**src/rtl/cordic_iter_counter_if.sv**
```systemverilog
// cordic_iter_counter_if
//   Start/done handshake between a CORDIC controller and the iteration
//   sequencer.
//   start_i : one-cycle start request        (controller -> sequencer)
//   cont_i  : 0 = one-shot, 1 = continuous   (controller -> sequencer)
//   max_i   : terminal count M, 0 illegal    (controller -> sequencer)
//   busy_o  : high while counting            (sequencer -> controller)
//   done_o  : one-cycle completion pulse     (sequencer -> controller)
//   err_o   : one-cycle protocol-error pulse (sequencer -> controller)
//   master modport is the controller side, slave modport is the sequencer.
interface cordic_iter_counter_if #(
  parameter int unsigned Width = 16
);
  logic             start_i;
  logic             cont_i;
  logic [Width-1:0] max_i;
  logic             busy_o;
  logic             done_o;
  logic             err_o;

  modport master (
    output start_i, cont_i, max_i,
    input  busy_o, done_o, err_o
  );

  modport slave (
    input  start_i, cont_i, max_i,
    output busy_o, done_o, err_o
  );
endinterface

```
**src/rtl/cordic_iter_counter.sv**
```systemverilog
// cordic_iter_counter
//   Iteration sequencer for the CORDIC datapath. Counts 0..M-1 after an
//   accepted start, one-shot or continuous, with a combinational
//   terminal-count tick, stall enable, graceful stop of continuous runs and
//   protocol-error flagging.
//
//   Parameter Width (1..32): width of the count and terminal count.
//   Ports:
//     clk_i   : clock, rising edge
//     rst_i   : asynchronous active-high reset
//     hs      : start/done handshake (slave side): start_i, cont_i, max_i,
//               busy_o, done_o, err_o
//     ena_i   : count enable, 0 stalls the count
//     stop_i  : continuous-mode stop request (level, sticky once seen in RUN)
//     abort_i : immediate abort, only when CORDIC_ITER_ABORT_EN is defined
//     cnt_o   : current iteration index (registered)
//     tick_o  : terminal-count strobe (combinational)
//
//   Build option: define CORDIC_ITER_ABORT_EN to add abort_i.
module cordic_iter_counter #(
  parameter int unsigned Width = 16
) (
  input  logic              clk_i,
  input  logic              rst_i,
  cordic_iter_counter_if.slave hs,
  input  logic              ena_i,
  input  logic              stop_i,
`ifdef CORDIC_ITER_ABORT_EN
  input  logic              abort_i,
`endif
  output logic [Width-1:0]  cnt_o,
  output logic              tick_o
);

  typedef enum logic [1:0] {
    IDLE = 2'd0,
    RUN  = 2'd1,
    DONE = 2'd2
  } state_t;

  state_t           state_q, state_d;
  logic [Width-1:0] cnt_q, cnt_d;
  logic [Width-1:0] max_q, max_d;
  logic             cont_q, cont_d;
  logic             stop_q, stop_d;
  logic             busy_q, done_q, err_q, err_d;
  logic             start_ok;
  logic             at_last;

  assign start_ok = hs.start_i && (hs.max_i != '0);
  // max_q is never 0 in RUN, so max_q-1 cannot wrap there.
  assign at_last  = (cnt_q == (max_q - Width'(1)));
  assign tick_o   = (state_q == RUN) && ena_i && at_last;

  always_comb begin
    state_d = state_q;
    cnt_d   = cnt_q;
    max_d   = max_q;
    cont_d  = cont_q;
    stop_d  = stop_q;
    err_d   = 1'b0;

    case (state_q)
      IDLE, DONE: begin
        state_d = IDLE;
        if (start_ok) begin
          max_d   = hs.max_i;
          cont_d  = hs.cont_i;
          stop_d  = 1'b0;
          cnt_d   = '0;
          state_d = RUN;
        end else if (hs.start_i) begin
          err_d = 1'b1;
        end
      end

      RUN: begin
        if (hs.start_i) begin
          err_d = 1'b1;
        end
        if (stop_i) begin
          stop_d = 1'b1;
        end
        if (ena_i) begin
          if (at_last) begin
            cnt_d = '0;
            // stop_i is checked directly so a stop seen in the terminal
            // cycle itself still ends the run.
            if (!cont_q || stop_q || stop_i) begin
              state_d = DONE;
            end
          end else begin
            cnt_d = cnt_q + Width'(1);
          end
        end
      end

      default: begin
        state_d = IDLE;
        cnt_d   = '0;
      end
    endcase

`ifdef CORDIC_ITER_ABORT_EN
    // Abort overrides terminal count and start; done_o is derived from
    // state_d, so sending state to IDLE also suppresses a pending done.
    if (abort_i && (state_q != IDLE)) begin
      state_d = IDLE;
      cnt_d   = '0;
    end
`endif
  end

  always_ff @(posedge clk_i or posedge rst_i) begin
    if (rst_i) begin
      state_q <= IDLE;
      cnt_q   <= '0;
      max_q   <= '0;
      cont_q  <= 1'b0;
      stop_q  <= 1'b0;
      busy_q  <= 1'b0;
      done_q  <= 1'b0;
      err_q   <= 1'b0;
    end else begin
      state_q <= state_d;
      cnt_q   <= cnt_d;
      max_q   <= max_d;
      cont_q  <= cont_d;
      stop_q  <= stop_d;
      busy_q  <= (state_d == RUN);
      done_q  <= (state_d == DONE);
      err_q   <= err_d;
    end
  end

  assign cnt_o     = cnt_q;
  assign hs.busy_o = busy_q;
  assign hs.done_o = done_q;
  assign hs.err_o  = err_q;

endmodule
```
**src/flat_wrapper.sv**
```systemverilog
// flat-port wrapper written by rule: the top's interface ports become plain ports
module cordic_iter_counter_flat 
#(
  parameter int unsigned Width = 16
)
  (clk_i, rst_i, ena_i, stop_i, cnt_o, tick_o, hs_start_i, hs_cont_i, hs_max_i, hs_busy_o, hs_done_o, hs_err_o);
  cordic_iter_counter_if #(.Width(Width)) hs_i ();
  input  logic clk_i;
  input  logic rst_i;
  input  logic ena_i;
  input  logic stop_i;
  output logic [Width-1:0] cnt_o;
  output logic tick_o;
  input wire logic [$bits(hs_i.start_i)-1:0] hs_start_i;
  input wire logic [$bits(hs_i.cont_i)-1:0] hs_cont_i;
  input wire logic [$bits(hs_i.max_i)-1:0] hs_max_i;
  output wire logic [$bits(hs_i.busy_o)-1:0] hs_busy_o;
  output wire logic [$bits(hs_i.done_o)-1:0] hs_done_o;
  output wire logic [$bits(hs_i.err_o)-1:0] hs_err_o;
  assign hs_i.start_i = hs_start_i;
  assign hs_i.cont_i = hs_cont_i;
  assign hs_i.max_i = hs_max_i;
  assign hs_busy_o = hs_i.busy_o;
  assign hs_done_o = hs_i.done_o;
  assign hs_err_o = hs_i.err_o;
  cordic_iter_counter #(.Width(Width)) u_core (.clk_i(clk_i), .rst_i(rst_i), .hs(hs_i), .ena_i(ena_i), .stop_i(stop_i), .cnt_o(cnt_o), .tick_o(tick_o));
endmodule
```
**config.mk**
```make
export PLATFORM = ihp-sg13g2
export DESIGN_NAME = cordic_iter_counter_flat
export DESIGN_NICKNAME = d
export VERILOG_FILES = /design/src/rtl/cordic_iter_counter_if.sv /design/src/rtl/cordic_iter_counter.sv /design/src/flat_wrapper.sv
export SDC_FILE = /design/constraint.sdc
export NUM_CORES = 1
export LEC_CHECK = 0
export BUFFER_PORTS_ARGS = -buffer_cell sg13g2_buf_1
export CORE_ASPECT_RATIO = 1.5
export CORE_MARGIN = 17
export CORE_UTILIZATION = 55
export CTS_BUF_LIST = sg13g2_buf_16
export CTS_CLUSTER_SIZE = 6
export DETAILED_ROUTE_END_ITERATION = 7
export PLACE_DENSITY = 0.85
export SLEW_MARGIN = 20
export SYNTH_ARGS = -nofsm -noshare
export SYNTH_HDL_FRONTEND = slang
export SYNTH_SLANG_ARGS = --single-unit
```
**constraint.sdc**
```tcl
create_clock -name clk_i -period 3.65 [get_ports clk_i]
set_input_delay 0.73 -clock clk_i [delete_from_list [all_inputs] [get_ports clk_i]]
set_output_delay 0.73 -clock clk_i [all_outputs]
set_load 0.02 [all_outputs]
```
==> results of run 1 <==
==> per-stage QoR <==
stage	cell area (µm²)	util, %
floorplan	3950	-
global placement	4250	63.0
detailed placement	4250	63.0
CTS	4670	69.3
global route	4670	69.3
finish	4670	69.3
==> critical path, stage by stage, from the launching register on <==
cell	delay, ps
dfrbpq_1	210
or3_2	240
or4_1	310
nor4_1	190
or3_1	130
nand3_1	140
or2_2	180
nor2_1	60
buf_1	130
==> metal layers <==
| metal | vias up | routed length, µm | global-route usage, % |
|---|---|---|---|
| Metal5 | - | 0 | 0 |
| Metal4 | 0 | 165 | 0.235 |
| Metal3 | 41 | 2820 | 10.2 |
| Metal2 | 790 | 4210 | 22.0 |
| Metal1 | 944 | - | - |
==> logic make-up after synthesis <==
logic type / after synthesis / share of synthesized area [%]
AOI/OAI and AO/OA: 23 / 6.02
xor gates and xnor gates: 25 / 9.19
buffers and inverters: 19 / 3.86
DFF: 37 / 45.9
muxes: 20 / 9.28
and+or+nand+nor: 101 / 25.7
==> cell type report <==
class	instances	area [µm²]	share of cell area (%)
multi-input cells	169	1980	42.4
clock buffers	9	408	8.73
clock inverters	3	16.3	0.349
flip-flops and latches	37	1810	38.8
inverters	14	76.2	1.63
repair buffers	52	377	8.07
==> layout by cell type, fill, tap and decap left out, types with 4 or more instances in the layout <==
| cell type | netlist | routed |
|---|---|---|
| buf_1 | 2 | 52 |
| dfrbpq_1 | 37 | 37 |
| mux2_1 | 18 | 18 |
| inv_1 | 14 | 17 |
| xnor2_1 | 13 | 13 |
| nor4_1 | 13 | 13 |
| xor2_1 | 12 | 12 |
| nor2_2 | 11 | 11 |
| nor2_1 | 11 | 11 |
| nand2_1 | 11 | 11 |
| o21ai_1 | 10 | 10 |
| nand3_1 | 10 | 10 |
| nor3_1 | 9 | 9 |
| buf_16 | 0 | 9 |
| nand4_1 | 6 | 6 |
| a21oi_1 | 5 | 5 |
| nor2b_1 | 4 | 4 |
| or3_2 | 4 | 4 |
| nand3b_1 | 4 | 4 |
| nand2b_1 | 4 | 4 |
| a21o_1 | 4 | 4 |
| or4_1 | 4 | 4 |
==> final timing paths <==
path,to,slack [ps],start,depth (start not counted)
max,tick_o,1160,u_core.max_q[0],8
min,u_core.stop_q,300,u_core.stop_q,2
max reg2reg,u_core.cnt_o[10],1390,u_core.max_q[0],9
min reg2reg,u_core.stop_q,300,u_core.stop_q,2
max in group asynchronous,u_core.max_q[3],2330,rst_i,4
min in group asynchronous,u_core.cont_q,790,rst_i,2
==> power by group through the flow <==
stage               combinational [µW]  clock (µW)  sequential (µW)
detailed placement                 254           0              740
CTS                                256         500              737
floorplan                          192           0              733
global placement                   248           0              738
finish                             256         493              737
global route                       285         517              750
==> sequential cells by signal (all words and copies together), names as in the netlist <==
signal	cells
u_core.cont_q	1
u_core.max_q	16
u_core.hs.err_o	1
u_core.hs.busy_o	1
u_core.stop_q	1
u_core.hs.done_o	1
u_core.cnt_o	16
==> run_results.csv, run 1 <==
group,metric,value,unit
clock_network,cts_root_buf,"buf_16",
power,netSwitchingFraction,22.0,%
place,place.gp.congestion,0.506,
sta,drv_fanout,0,
power,power.internal,1160,µW
logic_synthesis,synth_top_area_share,45.9,%
logic_synthesis,syn_inst,225,
sta,relSlewSlack,83.2,%
logic_synthesis,synth_common_cells,"dfrbpq_1, mux2_1, inv_1, nor4_1, xnor2_1",
clock_network,cts_buffer_depth,2,
power,comb_power_share,17.2,%
setup_path,path_class,"register to output pin",
floorplan,num_rows,26,
place,place_ws,1360,ps
sta,post-route-period-util,68.2,%
grt,first_global_vias,1818,
logic_synthesis,synth_area_leader_cell,"dfrbpq_1",
sta,holdWs,301,ps
logic_synthesis,syn-cell-area,3950,µm²
floorplan,ios,42,
power,p_per_area,318,nW/µm²
setup_path,end_kind,"output pin",
run_status,status,"complete, no violations",
run,cap_violations,0,
sta,tightest_slew,420,ps
logic_synthesis,ys.flop_type,"dfrbpq_1",
grt,antenna_found_initial,0,
sta,tns,0,ps
setup_path,start_kind,"register",
layout,final_nets,305,
layout,diodes,0,
clock_network,clk_latency,170,ps
setup_path,crit_required,2920,ps
route,drtIter0Drc,161,
route,ant_nets,0,
place,port_buffers,41,
clock_network,tritoncts,"done",
layout,area_growth_syn_to_layout,18.4,%
logic_synthesis,syn_nets,247,
sta,rsz0062_at_grt,"no",
route,via_per_inst,6.25,
route,drc,0,
clock_network,hold_buffers,0,
logic_synthesis,synth_area_leaders,"dfrbpq_1, mux2_1, xnor2_1",
power,seqPwrFrac,49.6,%
clock_network,cts_buffers,9,
logic_synthesis,ys_seq_elements,37,
grt,grt_max_degree,9,
worst_hold_path,hp-class,"register to register",
layout,final_cells,284,
grt,track_usage,7.72,%
sta,hold_viol,0,
power,clockPowerShare,33.2,%
power,switching_power,327,µW
logic_synthesis,synth_seq_area_share,45.9,%
floorplan,dieArea,14200,µm²
sta,setup_slack,1160,ps
clock_network,ctsResizeCount,0,
power,power,1490,µW
setup_path,cp.arrival,1760,ps
floorplan,die_x,103,µm
logic_synthesis,synth_cell_type_count,33,
logic_synthesis,synth-warning-count,1,
place,place_hpwl,5.75,mm
sta,period_needed,2490,ps
layout,drive_above_1_share,10.6,%
logic_synthesis,syn_avg_cell_area,17.5,µm²
sta,slew_violations,0,
route,first_pass_iters,4,
clock_network,cts_setup_buffers,0,
route,route.vias.total,1775,
layout,fillers,307,
clock_network,cts_sinks,37,
power,peakVddDrop,4750,µV
clock_network,clk_pin_slew,20,ps
floorplan,core,6750,µm²
place,dpl.cell_count,272,
floorplan,die_y,138,µm
grt,grt_pass1_wl,11.8,mm
floorplan,initial_utilization,58.5,%
floorplan,tapCellCount,0,
power,p_leak,0.162,µW
setup_path,worst-path-max-fanout,7,
sta,clock.fmax,402,MHz
clock_network,h-tree-depth,3,
sta,fin_skew,10.1,ps
grt,grt-ovfl-total,0,
route,wirelength,7.19,mm
sta,final-setup-viol-count,0,
route,wl_per_cell,25.3,µm
logic_synthesis,synth.most_common_cell,"dfrbpq_1",
No activity file was read; power rests on OpenSTA's default activity.
==> run 2: changes to the inputs <==
Clock period 3.65 ns to 2.5 ns, I/O delays scaled along.
==> run 2 against run 1 <==
  * Core utilization grew 0.22 points
  * Non-clock buffer count increased by 2
  * Via count up 3.4%
  * Worst setup slack worse by 850 ps
  * Die area unchanged
  * Global-route usage up 0.24 points
  * Count of clock-buffer cells in the layout unchanged
  * Combinational power increased by 51%
  * Sequential power increased by 47%
  * Critical path type unchanged
==> run_results.csv, run 2 (same netlist as run 1, synthesis figures left out) <==
group,metric,value,unit
sta,fin_skew,2.00,ps
sta,tightest_slew,409,ps
route,via_per_inst,6.42,
layout,seqCellArea,1810,µm²
grt,first_global_vias,1910,
sta,clock.fmax,457,MHz
route,drtIter0Drc,104,
clock_network,cts_setup_buffers,0,
route,ant_nets,0,
clock_network,clk_latency,160,ps
setup_path,end_kind,"output pin",
sta,tns,0,ps
grt,track_usage,7.96,%
setup_path,worst-path-max-fanout,7,
clock_network,clk_pin_slew,20,ps
sta,slew_violations,0,
clock_network,cts_buffer_depth,2,
layout,fin_util,69.5,%
clock_network,tritoncts,"done",
floorplan,ios,42,
route,drc,0,
grt,antenna_found_initial,0,
grt,grt-ovfl-total,0,
layout,diodes,0,
place,port_buffers,41,
power,peakVddDrop,3500,µV
power,p_per_area,466,nW/µm²
setup_path,path_class,"register to output pin",
setup_path,cp.arrival,1690,ps
sta,final-setup-viol-count,0,
sta,period_needed,2190,ps
layout,layout_commonest_cell,"buf_1",
floorplan,num_rows,26,
layout,layout_common_cells,"buf_1, dfrbpq_1, mux2_1, inv_1",
floorplan,dieArea,14200,µm²
clock_network,cts_root_buf,"buf_16",
route,route.vias.total,1835,
setup_path,cp_slowest_stage_delay,300,ps
clock_network,cts_buffers,9,
clock_network,ctsResizeCount,0,
setup_path,crit_required,2000,ps
route,first_pass_iters,4,
sta,relSlewSlack,83.7,%
run_status,status,"complete, no violations",
floorplan,initial_utilization,58.5,%
sta,rsz0062_at_grt,"no",
setup_path,slowest_stage,"or4_1",
layout,area_growth_syn_to_layout,18.8,%
clock_network,h-tree-depth,3,
floorplan,core,6750,µm²
place,place.gp.congestion,0.493,
clock_network,cts_sinks,37,
run,cap_violations,0,
worst_hold_path,hp-class,"register to register",
layout,final_nets,307,
power,p_leak,0.163,µW
layout,multiInputGateArea,1980,µm²
setup_path,start_kind,"register",
sta,drv_fanout,0,
grt,grt_max_degree,9,
layout,fillers,300,
route,wl_per_cell,26.5,µm
floorplan,tapCellCount,0,
sta,post-route-period-util,87.6,%
route,wirelength,7.57,mm
setup_path,cp_cell_sequence,"or3_2, or4_1, nor4_1, or3_1, nand3_1, or2_2, nor2_1, buf_1",
sta,hold_viol,0,
clock_network,hold_buffers,0,
place,place_hpwl,5.85,mm
grt,grt_pass1_wl,12.3,mm
floorplan,die_x,103,µm
layout,drive_above_1_share,10.5,%
floorplan,die_y,138,µm
==> run 2: through the flow <==
stage	total power [µW]	area [µm²]	hold slack [ps]	setup slack [ps]	cells
3_3_place_gp	1440	4260	292	475	274
3_5_place_dp	1460	4260	295	407	274
2_1_floorplan	1350	3950	278	679	225
5_1_grt	2280	4690	335	151	286
6_report	2180	4690	300	311	286
4_1_cts	2190	4690	302	296	286
==> run 2: layer usage <==
layer,track usage (%),up-vias,routed length (µm)
Metal5,0,-,6
Metal4,0.504,2,305
Metal3,11.1,49,2990
Metal2,21.6,834,4270
Metal1,-,950,-
==> run 2: path summary, 6_finish.rpt <==
check / cells after the start / slack [ps] / startpoint / to
max in group asynchronous: 4 / 1340 / rst_i / u_core.max_q[5]
min reg2reg: 2 / 300 / u_core.stop_q / u_core.stop_q
min in group asynchronous: 2 / 620 / rst_i / u_core.cnt_o[7]
min: 2 / 300 / u_core.stop_q / u_core.stop_q
max: 8 / 310 / u_core.max_q[1] / tick_o
max reg2reg: 9 / 310 / u_core.max_q[1] / u_core.cnt_o[11]
==> run 2: critical path: cells and delay by family (launching register included) <==
family / cells / cell delay (ps)
AND/OR/NAND/NOR: 7 / 1180
flip-flops: 1 / 200
buffers and inverters: 1 / 130
==> run 2: report_power, final <==
part / switching [µW] / internal (µW) / total, µW
clock network: 196 / 525 / 721
logic: 193 / 193 / 387
registers: 103 / 975 / 1080
==> run 2: area by class of cell <==
cell class                      instances  area share [%]
Inverter                               14            1.63
Timing Repair Buffer                   54            8.36
Multi-Input combinational cell        169            42.3
Clock buffer                            9            8.71
Clock inverter                          3           0.348
Sequential cell                        37            38.7
==> run 3: changes to the inputs <==
Settings changed: GPL_TIMING_DRIVEN from default to 0.
==> run 3 against run 2 <==
  * Count of clock-buffer cells in the layout is the same
  * Power grew 0.88%
  * Final area grew 1.5%
  * Sequential power is essentially flat
  * Die area is the same
  * Critical path type is now register to register
  * Critical endpoint is now u_core.cnt_o[8]
  * Highest routed layer is now Metal4
==> run_results.csv, run 3 (same netlist as run 1, synthesis figures left out) <==
group,metric,value,unit
layout,area_growth_syn_to_layout,20.5,%
clock_network,clk_latency,160,ps
sta,tightest_slew,380,ps
sta,drv_fanout,0,
layout,fin_util,70.5,%
floorplan,core,6750,µm²
route,wirelength,8.09,mm
clock_network,cts_buffers,9,
route,first_pass_iters,4,
route,drtIter0Drc,186,
layout,drive_above_1_share,11.4,%
run_status,status,"complete, no violations",
sta,relSlewSlack,84.9,%
sta,fin_skew,1.95,ps
setup_path,path_class,"register to register",
setup_path,crit_required,2530,ps
route,ant_nets,0,
grt,track_usage,8.41,%
worst_hold_path,hp-class,"register to register",
sta,hold_viol,0,
route,via_per_inst,6.46,
layout,layout_common_cells,"buf_1, dfrbpq_1, mux2_1, inv_1",
sta,clock.fmax,439,MHz
run,cap_violations,0,
floorplan,die_y,138,µm
clock_network,cts_root_buf,"buf_16",
power,peakVddDrop,3100,µV
layout,diodes,0,
power,p_leak,0.161,µW
clock_network,clk_pin_slew,20,ps
power,switching_power,506,µW
power,power,2200,µW
clock_network,h-tree-depth,3,
floorplan,num_rows,26,
floorplan,ios,42,
clock_network,tritoncts,"done",
place,port_buffers,41,
grt,grt_max_degree,9,
layout,layout_commonest_cell,"buf_1",
clock_network,hold_buffers,0,
clock_network,cts_buffer_depth,2,
floorplan,die_x,103,µm
grt,grt-ovfl-total,0,
setup_path,start_kind,"register",
setup_path,slowest_stage,"o21ai_1",
power,power.internal,1700,µW
sta,post-route-period-util,91.0,%
setup_path,worst-path-max-fanout,8,
power,seqPwrFrac,48.8,%
route,drc,0,
floorplan,dieArea,14200,µm²
power,netSwitchingFraction,23.0,%
power,p_per_area,463,nW/µm²
power,comb_power_share,18.3,%
sta,tns,0,ps
sta,slew_violations,0,
sta,holdWs,316,ps
clock_network,cts_sinks,37,
sta,rsz0062_at_grt,"no",
setup_path,cp_slowest_stage_delay,280,ps
setup_path,cp.arrival,2310,ps
setup_path,cp_cell_sequence,"or3_2, or4_1, buf_4, nor4_1, or3_1, nand3_1, o21ai_1, nor2b_2, buf_8, buf_1, nor2_2",
sta,period_needed,2280,ps
grt,antenna_found_initial,0,
route,route.vias.total,1874,
floorplan,initial_utilization,58.5,%
route,wl_per_cell,27.9,µm
floorplan,tapCellCount,0,
sta,final-setup-viol-count,0,
setup_path,end_kind,"register",
layout,final_nets,311,
grt,grt_pass1_wl,12.7,mm
clock_network,cts_setup_buffers,0,
place,place_hpwl,6.09,mm
grt,first_global_vias,1872,
power,clockPowerShare,32.9,%
clock_network,ctsResizeCount,0,
place,place.gp.congestion,0.503,
run 3: power groups by stage:
stage	clock [µW]	combinational [µW]	sequential [µW]
4_1_cts	729	400	1070
3_5_place_dp	0	385	1080
5_1_grt	760	438	1090
6_report	724	404	1080
3_3_place_gp	0	356	1080
2_1_floorplan	0	281	1070
run 3: worst paths after layout:
kind,startpoint,to,slack (ps),cells past startpoint
max in group asynchronous,rst_i,u_core.max_q[14],1290,5
min in group asynchronous,rst_i,u_core.max_q[1],710,3
setup reg to reg,u_core.max_q[0],u_core.cnt_o[8],220,11
setup / recovery,u_core.max_q[0],u_core.cnt_o[8],220,11
hold / removal,u_core.stop_q,u_core.stop_q,320,2
hold reg to reg,u_core.stop_q,u_core.stop_q,320,2
run 3: stage by stage:
stage	worst slack [ps]	instance area, µm²	instances
finish	224	4760	290
global route	38.1	4760	290
CTS	222	4760	290
detailed placement	237	4330	278
global placement	456	4250	266
floorplan	679	3950	225
run 3: area by class of cell:
class	count	area, µm²
clock buffer	9	408
sequential	37	1810
clock inverter	3	16.3
timing repair buffer	53	385
inverter	14	76.2
fill	300	1990
buffer	5	76.2
multi-input combinational	169	1980
run 3: routing by layer:
metal,track usage (%),vias to the layer above,wire [µm]
Metal5,0,-,0
Metal4,0.101,0,279
Metal3,10.8,60,3110
Metal2,24.4,857,4700
Metal1,-,957,-
run 3: critical path: cells and delay by family, from the launching register on:
family | cells | cell delay (ps)
buffers and inverters | 3 | 430
flip-flops | 1 | 210
AO/OA/AOI/OAI | 1 | 280
AND/OR/NAND/NOR | 7 | 1230
